--- config.mk ---
export PLATFORM = asap7
export DESIGN_NAME = imm_ext_pipe_flat
export DESIGN_NICKNAME = d
export VERILOG_FILES = /design/src/rtl/imm_ext_pipe_if.sv /design/src/rtl/imm_ext_pipe.sv /design/src/flat_wrapper.sv
export SDC_FILE = /design/constraint.sdc
export NUM_CORES = 1
export LEC_CHECK = 0
export BUFFER_PORTS_ARGS = -buffer_cell BUFx2_ASAP7_75t_R
export CAP_MARGIN = 10
export CORE_MARGIN = 1
export CORE_UTILIZATION = 45
export CORNER = TC
export CTS_CLUSTER_DIAMETER = 5
export DETAILED_ROUTE_END_ITERATION = 16
export PLACE_DENSITY_LB_ADDON = 0.25
export SLEW_MARGIN = 20
export SYNTH_ARGS = -nofsm -noshare
export SYNTH_HDL_FRONTEND = slang
export SYNTH_SLANG_ARGS = --single-unit
--- constraint.sdc ---
# times in ps, capacitances in fF
create_clock -name clk -period 520 [get_ports clk]
set_clock_uncertainty 10 [all_clocks]
set_input_delay 104 -clock clk [delete_from_list [all_inputs] [get_ports clk]]
set_output_delay 104 -clock clk [all_outputs]
set_load 2 [all_outputs]
--- src/rtl/imm_ext_pipe_if.sv ---
// Request/response bundle for the immediate generator: decode-side request
// channel and ALU-side result channel, both valid/ready.
interface imm_ext_pipe_if #(
    parameter int unsigned DATA_W  = 32,
    parameter int unsigned IMM_S_W = 16,
    parameter int unsigned IMM_L_W = 26
);
    logic               in_valid;
    logic               in_ready;
    logic [1:0]         sel_mode;
    logic [IMM_S_W-1:0] imm_s;
    logic [IMM_L_W-1:0] imm_l;
    logic               out_valid;
    logic               out_ready;
    logic [DATA_W-1:0]  immediate;
    logic [1:0]         out_mode;

    modport master (
        output in_valid, sel_mode, imm_s, imm_l, out_ready,
        input  in_ready, out_valid, immediate, out_mode
    );

    modport slave (
        input  in_valid, sel_mode, imm_s, imm_l, out_ready,
        output in_ready, out_valid, immediate, out_mode
    );
endinterface

--- src/rtl/imm_ext_pipe.sv ---
// Decode-stage immediate generator: selects and extends the short/long
// immediate, then buffers it in a main register plus a skid entry.
module imm_ext_pipe #(
    parameter int unsigned DATA_W  = 32,
    parameter int unsigned IMM_S_W = 16,
    parameter int unsigned IMM_L_W = 26
) (
    input  logic          clk,
    input  logic          rst,
    input  logic          flush,
    imm_ext_pipe_if.slave bus
);
    typedef enum logic [1:0] {StEmpty, StOne, StFull} state_e;

    state_e            state_q, state_d;
    logic [DATA_W-1:0] main_q, skid_q;
    logic [1:0]        main_mode_q, skid_mode_q;
    logic              in_ready_q;

    logic [DATA_W-1:0] ext;
    logic              acc, drn;
    logic              main_load_new, main_load_skid, skid_load;

    always_comb begin
        ext = '0;
        unique case (bus.sel_mode)
            2'b00: ext = DATA_W'(bus.imm_s);
            2'b01: ext = {{(DATA_W-IMM_S_W){bus.imm_s[IMM_S_W-1]}}, bus.imm_s};
            2'b10: ext = DATA_W'(bus.imm_l);
            2'b11: ext = {bus.imm_s, {(DATA_W-IMM_S_W){1'b0}}};
            default: ext = '0;
        endcase
    end

    assign acc = bus.in_valid && in_ready_q;
    assign drn = (state_q != StEmpty) && bus.out_ready;

    always_ff @(posedge clk) begin
        if (rst) begin
            state_q    <= StEmpty;
            in_ready_q <= 1'b1;
        end else begin
            state_q    <= state_d;
            in_ready_q <= (state_d != StFull);
        end
    end

    always_comb begin
        state_d = state_q;
        if (flush) begin
            state_d = StEmpty;
        end else begin
            unique case (state_q)
                StEmpty: if (acc) state_d = StOne;
                StOne: begin
                    if (acc && !drn)      state_d = StFull;
                    else if (!acc && drn) state_d = StEmpty;
                end
                StFull:  if (drn) state_d = StOne;
                default: state_d = StEmpty;
            endcase
        end
    end

    // Load enables are suppressed by flush; data registers keep stale values.
    always_comb begin
        main_load_new  = 1'b0;
        main_load_skid = 1'b0;
        skid_load      = 1'b0;
        bus.out_valid  = (state_q != StEmpty);
        bus.immediate  = main_q;
        bus.out_mode   = main_mode_q;
        bus.in_ready   = in_ready_q;
        if (!flush) begin
            unique case (state_q)
                StEmpty: main_load_new = acc;
                StOne: begin
                    main_load_new = acc && drn;
                    skid_load     = acc && !drn;
                end
                StFull:  main_load_skid = drn;
                default: ;
            endcase
        end
    end

    always_ff @(posedge clk) begin
        if (rst) begin
            main_q      <= '0;
            main_mode_q <= '0;
            skid_q      <= '0;
            skid_mode_q <= '0;
        end else begin
            if (main_load_new) begin
                main_q      <= ext;
                main_mode_q <= bus.sel_mode;
            end else if (main_load_skid) begin
                main_q      <= skid_q;
                main_mode_q <= skid_mode_q;
            end
            if (skid_load) begin
                skid_q      <= ext;
                skid_mode_q <= bus.sel_mode;
            end
        end
    end
endmodule

--- src/flat_wrapper.sv ---
// flat-port wrapper written by rule: the top's interface ports become plain ports
module imm_ext_pipe_flat 
#(
    parameter int unsigned DATA_W  = 32,
    parameter int unsigned IMM_S_W = 16,
    parameter int unsigned IMM_L_W = 26
)
  (clk, rst, flush, bus_in_valid, bus_sel_mode, bus_imm_s, bus_imm_l, bus_out_ready, bus_in_ready, bus_out_valid, bus_immediate, bus_out_mode);
  imm_ext_pipe_if #(.DATA_W(DATA_W), .IMM_S_W(IMM_S_W), .IMM_L_W(IMM_L_W)) bus_i ();
  input  logic clk;
  input  logic rst;
  input  logic flush;
  input wire logic [$bits(bus_i.in_valid)-1:0] bus_in_valid;
  input wire logic [$bits(bus_i.sel_mode)-1:0] bus_sel_mode;
  input wire logic [$bits(bus_i.imm_s)-1:0] bus_imm_s;
  input wire logic [$bits(bus_i.imm_l)-1:0] bus_imm_l;
  input wire logic [$bits(bus_i.out_ready)-1:0] bus_out_ready;
  output wire logic [$bits(bus_i.in_ready)-1:0] bus_in_ready;
  output wire logic [$bits(bus_i.out_valid)-1:0] bus_out_valid;
  output wire logic [$bits(bus_i.immediate)-1:0] bus_immediate;
  output wire logic [$bits(bus_i.out_mode)-1:0] bus_out_mode;
  assign bus_i.in_valid = bus_in_valid;
  assign bus_i.sel_mode = bus_sel_mode;
  assign bus_i.imm_s = bus_imm_s;
  assign bus_i.imm_l = bus_imm_l;
  assign bus_i.out_ready = bus_out_ready;
  assign bus_in_ready = bus_i.in_ready;
  assign bus_out_valid = bus_i.out_valid;
  assign bus_immediate = bus_i.immediate;
  assign bus_out_mode = bus_i.out_mode;
  imm_ext_pipe #(.DATA_W(DATA_W), .IMM_S_W(IMM_S_W), .IMM_L_W(IMM_L_W)) u_core (.clk(clk), .rst(rst), .flush(flush), .bus(bus_i));
endmodule
==> run metrics, run 1 <==
# rows=41; Setup TNS=0 ps; Synth Register Bits=71; synth cell count leaders=DFFHQNx1 (71), INVx1 (58), NAND2x1 (38), OA211x2 (38), BUFx2 (33); count leader, synth=DFFHQNx1; Critical-path top delay cell=DFFHQNx1; fmax=2837 MHz; via total after detailed routing=4261; CTS tree=done; initial DRC count=132; post-CTS sizing=0; wire length of the first global-routing pass=2029 microns; Worst VDD drop=3.513 mV; Post-Route WL=1316 microns; Tightest Hold Check Type=reg -> reg; initial core utilization=0.4613; First-pass DRT Iterations=4; CP top delay family=simple AND/OR/NAND/NOR gates; insertion delay of the later-clocked pin in the worst-skew pair=62 ps; min Tclk post-route=352.5 ps; DRC=0; crit path cell chain=OR2x2, OR5x1, BUFx3, NAND2x1, OA211x2; post-synthesis cell count=429; Tcrit/Tclk final=0.6779; Reg2Reg Depth=5; ant diodes=0; I/O pin total=85; I/O Buffers=84; Post-synth ARST share=0; RePlAce Congestion=0.5474; Synth area leader=DFFHQNx1; hpwl dp=882.4 microns; Worst path depth=5; WP data required=560 ps; Final #Nets=535; RSZ-0062 raised after global routing=false; largest net degree at the start of global routing=69; Max FO, Critical Path=68; H-Tree Level Count=3; post-layout instance area=64.56 sq um; Final setup viols=0; CTS Sinks=71; sw frac=0.2607; main flop type after synthesis=DFFHQNx1; TritonCTS Buffers=9; Final Hold Viols=0; Syn Area/Cell=0.1337 sq um; GRT overflow=0; top cell type's share of synthesized area=0.3610; cell area after synthesis=57.36 sq um; Cell variety after synth=29; Psw=0.09047 mW; setup repair bufs after CTS=0; Max-Slew Margin vs Limit=0.2577; Syn Nets=478; Area Growth Syn to Fin=12.56%; post-synthesis sequential area ratio=0.3610; status=completed; Max stage delay on crit path=77 ps; Pins Over Slew Limit=0; multi-input logic area=30.34 sq um; Post-DRT Antenna Nets=0; vias in the first global route=4025; Pleak=55.03 nW; share of post-route cells with drive strength above 1=0.4000; CTS clk-pin slew, worst paths=22 ps; Arr. time, crit path=392 ps; core footprint=124.3 sq um; Die Ht=13.29 microns; Final Util=0.5192; via/cell ratio=7.449; Total GRT Usage=0.08914; P_int=0.2566 mW; Non-Filler Instances=572; Cell Pwr Density=5376 nW/um^2; Least-Margin Pin Slew=237.5 ps; dpl cells=557; Die ar.=176.6 sq um; register area=20.70 sq um; worst hold slack=43.62 ps; Clock Root Buffer=BUFx4; Clock Power Share=0.353; DR WL/cell=2.301 microns; crit end category=register; WP buf/inv=1; Crit Path Category=reg -> reg; max_cap viols=0; fillers=656; Area after DPL=62.66 sq um; CP Launch Type=register; hold buffer count at cts=0; Clock Path Buffers=2; sequential power share=0.492; Area contributors post-synth=DFFHQNx1 (36%), OA211x2 (7.7%), AO31x2 (6.5%), NAND2x1 (5.8%), AOI211x1 (4.9%); Ys Warns=1; Hold Path Depth=1; DIE WIDTH=13.29 microns; Logic pwr share=0.155
## metal layers
metal	wire (microns)	vias to the layer above	GRT usage
M1	-	1653	-
M2	510	2288	0.2061
M3	628	267	0.1742
M4	128	53	0.03155
M5	48	0	0.02528
M6	0	0	0
M7	0	-	0
## final cells by class
class / count / area share
sequential: 71 / 0.3207
tap: 82 / 0.03704
multi-input combinational: 257 / 0.4700
clock inverter: 1 / 0.001129
clock buffer: 14 / 0.02823
inverter: 58 / 0.03952
timing repair buffer: 89 / 0.1034
## state kept, by name, summed over array words and instances (netlist names)
name                  count
u_core.bus.immediate     32
u_core.bus.in_ready       1
u_core.bus.out_mode       2
u_core.skid_mode_q        2
u_core.skid_q            32
u_core.state_q            2
## cells by family (layout without fill, tap and decap cells)
group | Yosys count | count (layout) | share of synthesized area
AOI/OAI and AO/OA | 161 | 161 | 0.3793
buffers and inverters | 101 | 162 | 0.1101
DFF | 71 | 71 | 0.3610
and+or+nand+nor | 96 | 96 | 0.1497
## path summary, 6_finish.rpt
kind,startpoint,to,slack [ps]
worst min-delay path,u_core.bus.out_mode[0],u_core.bus.out_mode[0],44
worst max register to register,u_core.state_q[0],u_core.skid_q[11],168
worst min register to register,u_core.bus.out_mode[0],u_core.bus.out_mode[0],44
worst max-delay path,u_core.state_q[0],u_core.skid_q[11],168
## power groups by stage
stage               sequential, mW  combinational (mW)  clock (mW)
floorplan                    0.177              0.0403           0
global placement             0.178              0.0536           0
detailed placement           0.178              0.0538           0
CTS                          0.171              0.0540       0.123
global route                 0.171              0.0565       0.128
finish                       0.171              0.0539       0.122
## worst reg2reg max path: stages (launching register included)
cell and delay [ps]:
DFFHQNx1 77, OR2x2 36, OR5x1 47, BUFx3 58, NAND2x1 79, OA211x2 33
## layout by cell type, fill, tap and decap left out, drive strengths merged
cell type,instances
NAND2,38
OR2,2
AOI211,16
NOR2,14
OA211,38
AND3,7
AOI21,7
INV,59
AO31,16
AO22,15
OR3,3
OR5,2
OA22,1
DFFHQN,71
AOI221,4
AND4,6
AO32,17
AND5,1
OA21,7
OR4,1
BUF,103
AO21,28
AND2,22
AO221,7
AO222,5
## metrics by stage
| stage | power, mW | setup slack [ps] |
|---|---|---|
| final | 0.3471 | 167.5 |
| after detailed placement | 0.2315 | 137.3 |
| after global routing | 0.3556 | 162.7 |
| after floorplan | 0.2173 | 225.3 |
| after global placement | 0.2312 | 140.9 |
| after CTS | 0.3479 | 174.9 |
Note: power is estimated with default switching activity, not from simulation.
==> run 2, diff against run 1 <==
- clock period: 520 -> 325 ps (I/O delays scaled with it)
==> run 2 against run 1 <==
  * Design area increased by 1.1%
  * Wire length increased by 0.46%
  * Global-route usage increased by 0.25 points
  * Setup slack got worse by 150 ps
  * First-iteration DRC count increased by 6.1%
  * Combinational power increased by 65%
  * Power increased by 51%
  * Clock-buffer cell count unchanged
  * Critical path type unchanged
  * Critical endpoint is now u_core.bus.out_mode[0]
==> run metrics, run 2 (synthesis results as in run 1) <==
I/O Buffers=84; Max FO, Critical Path=22; RSZ-0062 raised after global routing=false; DRC=0; most common library cell in the layout ignoring fill and taps=BUFx2; Tightest Hold Check Type=in -> reg; CTS tree=done; Die Ht=13.29 microns; Clock Root Buffer=BUFx4; Die ar.=176.6 sq um; Final Util=0.5249; crit end category=register; WL M2=516 microns; Arr. time, crit path=350 ps; CTS Sinks=71; Final Hold Viols=0; RePlAce Congestion=0.5566; Cell Pwr Density=8026 nW/um^2; M4 routed WL=113 microns; Least-Margin Pin Slew=125.4 ps; GRT overflow=0; Post-DRT Antenna Nets=0; Pleak=56.22 nW; commonest cells after routing, fill and taps aside=BUFx2 (85), DFFHQNx1 (71), INVx1 (57); via/cell ratio=7.479; hpwl dp=927.9 microns; Worst VDD drop=4.544 mV; ant diodes=0; vias in the first global route=4233; Final #Nets=546; post-CTS sizing=0; I/O pin total=85; Hold Path Depth=3; Clock Path Buffers=2; First-pass DRT Iterations=4; initial core utilization=0.4613; power consumption=0.5238 mW; via total after detailed routing=4353; min Tclk post-route=303.8 ps; largest net degree at the start of global routing=37; post-layout instance area=65.26 sq um; Crit Path Category=reg -> reg; WP data required=371 ps; Final setup viols=0; Total GRT Usage=0.09165; hold buffer count at cts=0; routed wl M3=638 microns; DR WL/cell=2.271 microns; status=completed; # rows=41; TritonCTS Buffers=9; H-Tree Level Count=3; wire length of the first global-routing pass=2063 microns; Reg2Reg Depth=5; fmax=3292 MHz; setup repair bufs after CTS=0; DIE WIDTH=13.29 microns; max_cap viols=0; Setup TNS=0 ps; CTS clk-pin slew, worst paths=21 ps; CP Launch Type=register; insertion delay of the later-clocked pin in the worst-skew pair=62 ps; Area after DPL=63.80 sq um; core footprint=124.3 sq um; Pins Over Slew Limit=0; Max-Slew Margin vs Limit=0.6082; share of post-route cells with drive strength above 1=0.4120; Area Growth Syn to Fin=13.78%; Post-Route WL=1322 microns; initial DRC count=140; Tcrit/Tclk final=0.9348
[run 2: changes by cell type in the layout (fill, tap and decap cells not counted), sizes merged]
cell,change
INV,-1
BUF,+11
[run 2: path summary, 6_finish.rpt]
path	start	slack (ps)	end
worst max register to register	u_core.state_q[0]	21	u_core.bus.out_mode[0]
worst min register to register	u_core.bus.out_mode[0]	44	u_core.bus.out_mode[0]
worst min-delay path	flush	22	u_core.state_q[0]
worst max-delay path	u_core.state_q[0]	21	u_core.bus.out_mode[0]
[run 2: worst max-delay path: stages (launching register included)]
cell	delay, ps
DFFHQNx1	78
OR2x2	35
AND5x1	69
BUFx6f	46
AO221x1	39
AOI21x1	11
[run 2: power by group]
group | leakage, nW | internal, mW | switching (mW)
clock network | 1.69 | 0.0751 | 0.0862
logic | 38.9 | 0.0408 | 0.0481
registers | 15.7 | 0.268 | 0.00519
total | 56.2 | 0.384 | 0.139
[run 2: layer usage]
metal  up-vias  part of all wire  GRT usage
M2        2369              0.39     0.2072
M7           -                 0          0
M3         255              0.48     0.1800
M5           0             0.040    0.03595
M6           0                 0          0
M4          55             0.085    0.02685
M1        1674                 -          -
[run 2: layout make-up]
class | instances | area [sq um]
multi-input combinational | 257 | 30.34
tap | 82 | 2.391
timing repair buffer | 100 | 7.815
inverter | 58 | 2.552
fill | 657 | 59.08
sequential | 71 | 20.70
clock buffer | 14 | 1.458
[run 2: stage by stage]
step / hold slack [ps] / setup WS [ps] / std cells
finish: 21.67 / 21.19 / 582
floorplan: 41.42 / 58.12 / 429
global placement: 43.27 / 31.81 / 568
CTS: 19.16 / 27.19 / 582
detailed placement: 43.92 / 30.77 / 568
global route: 19.28 / 19.21 / 582
==> run 3, diff against run 2 <==
- RECOVER_POWER: unset -> 50
- clock period: 325 -> 390 ps (I/O delays scaled with it)
==> run 3 against run 2 <==
  * First-iteration DRC count is 25% lower
  * Design area is 1.1% higher
  * Combinational power is 17% lower
  * Critical path depth stayed put
  * Core utilization is 0.56 points higher
  * Wire length is 0.68% lower
  * Critical endpoint is now u_core.skid_q[30]
  * Sequential power is 16% lower
  * Final cell count is 0.34% lower
  * Power is 0.97% lower
  * Flip-flop and latch count stayed put
==> run metrics, run 3 (synthesis results as in run 1) <==
status=completed; I/O Buffers=84; # rows=41; RePlAce Congestion=0.5283; Arr. time, crit path=384 ps; M2 Track Usage GR=0.2041; Post-DRT Antenna Nets=0; DR WL/cell=2.264 microns; TritonCTS Buffers=9; Final #Nets=542; CTS tree=done; commonest cells after routing, fill and taps aside=BUFx2 (86), DFFHQNx1 (71), INVx1 (57); post-CTS sizing=0; ant diodes=0; share of post-route cells with drive strength above 1=0.4096; Tightest Hold Check Type=in -> reg; setup repair bufs after CTS=0; Area Growth Syn to Fin=15.00%; Clock Root Buffer=BUFx4; post-layout instance area=65.96 sq um; Area after DPL=63.34 sq um; Final Util=0.5305; max_cap viols=0; most common library cell in the layout ignoring fill and taps=BUFx2; Max-Slew Margin vs Limit=0.3421; WP data required=429 ps; min Tclk post-route=344.5 ps; Final setup viols=0; Pins Over Slew Limit=0; Tcrit/Tclk final=0.8833; Post-Route WL=1313 microns; dpl ws=61.18 ps; RSZ-0062 raised after global routing=false; First-pass DRT Iterations=3; initial core utilization=0.4613; CTS clk-pin slew, worst paths=24 ps; crit end category=register; H-Tree Level Count=3; wire length of the first global-routing pass=2022 microns; CP Launch Type=register; hold buffer count at cts=0; Die ar.=176.6 sq um; Pleak=57.16 nW; GRT overflow=0; fmax=2903 MHz; CTS Sinks=71; DRC=0; Total GRT Usage=0.08913; Final Hold Viols=0; Least-Margin Pin Slew=210.5 ps; Final WS setup=45.51 ps; M3 GRT Util=0.1769; core footprint=124.3 sq um; Cell Pwr Density=7864 nW/um^2; Clock Path Buffers=2; Crit Path Category=reg -> reg; M4 Use GR=0.02573; via/cell ratio=7.588; largest net degree at the start of global routing=69; Setup TNS=0 ps; vias in the first global route=4049; Worst VDD drop=4.480 mV; grt peak-use layer=M2; initial DRC count=105; insertion delay of the later-clocked pin in the worst-skew pair=62 ps; Max FO, Critical Path=68; DIE WIDTH=13.29 microns; I/O pin total=85; hpwl dp=905.4 microns; via total after detailed routing=4401; Die Ht=13.29 microns
run 3: power breakdown:
group	switching, mW	internal (mW)	total, mW
Sequential	0.00426	0.223	0.228
Clock	0.0810	0.137	0.218
Combinational	0.0402	0.0334	0.0735
run 3: metal layers:
layer / routed length (microns) / part of all wire
M2: 505 / 0.38
M3: 631 / 0.48
M4: 125 / 0.095
M5: 51 / 0.039
M6: 0 / 0
M7: 0 / 0
run 3: final timing paths:
path,endpoint,depth (start not counted),startpoint,slack [ps]
worst max-delay path,u_core.skid_q[30],5,u_core.state_q[0],46
worst min-delay path,u_core.state_q[1],3,bus_out_ready,36
worst max register to register,u_core.skid_q[30],5,u_core.state_q[0],46
worst min register to register,u_core.bus.out_mode[0],1,u_core.bus.out_mode[0],44
run 3: cell type report:
| class | count | area (sq um) |
|---|---|---|
| multi-input cells | 257 | 30.34 |
| clock inverters | 1 | 0.07290 |
| inverters | 58 | 2.552 |
| well taps | 82 | 2.391 |
| clock buffers | 15 | 2.624 |
| flip-flops and latches | 71 | 20.70 |
| repair buffers | 96 | 7.275 |
| fillers | 669 | 58.38 |
run 3: metrics by stage:
step	power, mW	std cells	hold WS (ps)
after global placement	0.3098	564	43.16
after floorplan	0.2897	429	41.42
after CTS	0.5191	580	34.19
after global routing	0.5289	580	32.55
after detailed placement	0.3103	564	43.44
final	0.5187	580	36.24
run 3: critical path: stages, from the launching register on:
cell	delay, ps
DFFHQNx1	75
OR2x2	35
OR5x1	48
BUFx3	76
NAND2x1	32
OA211x2	32
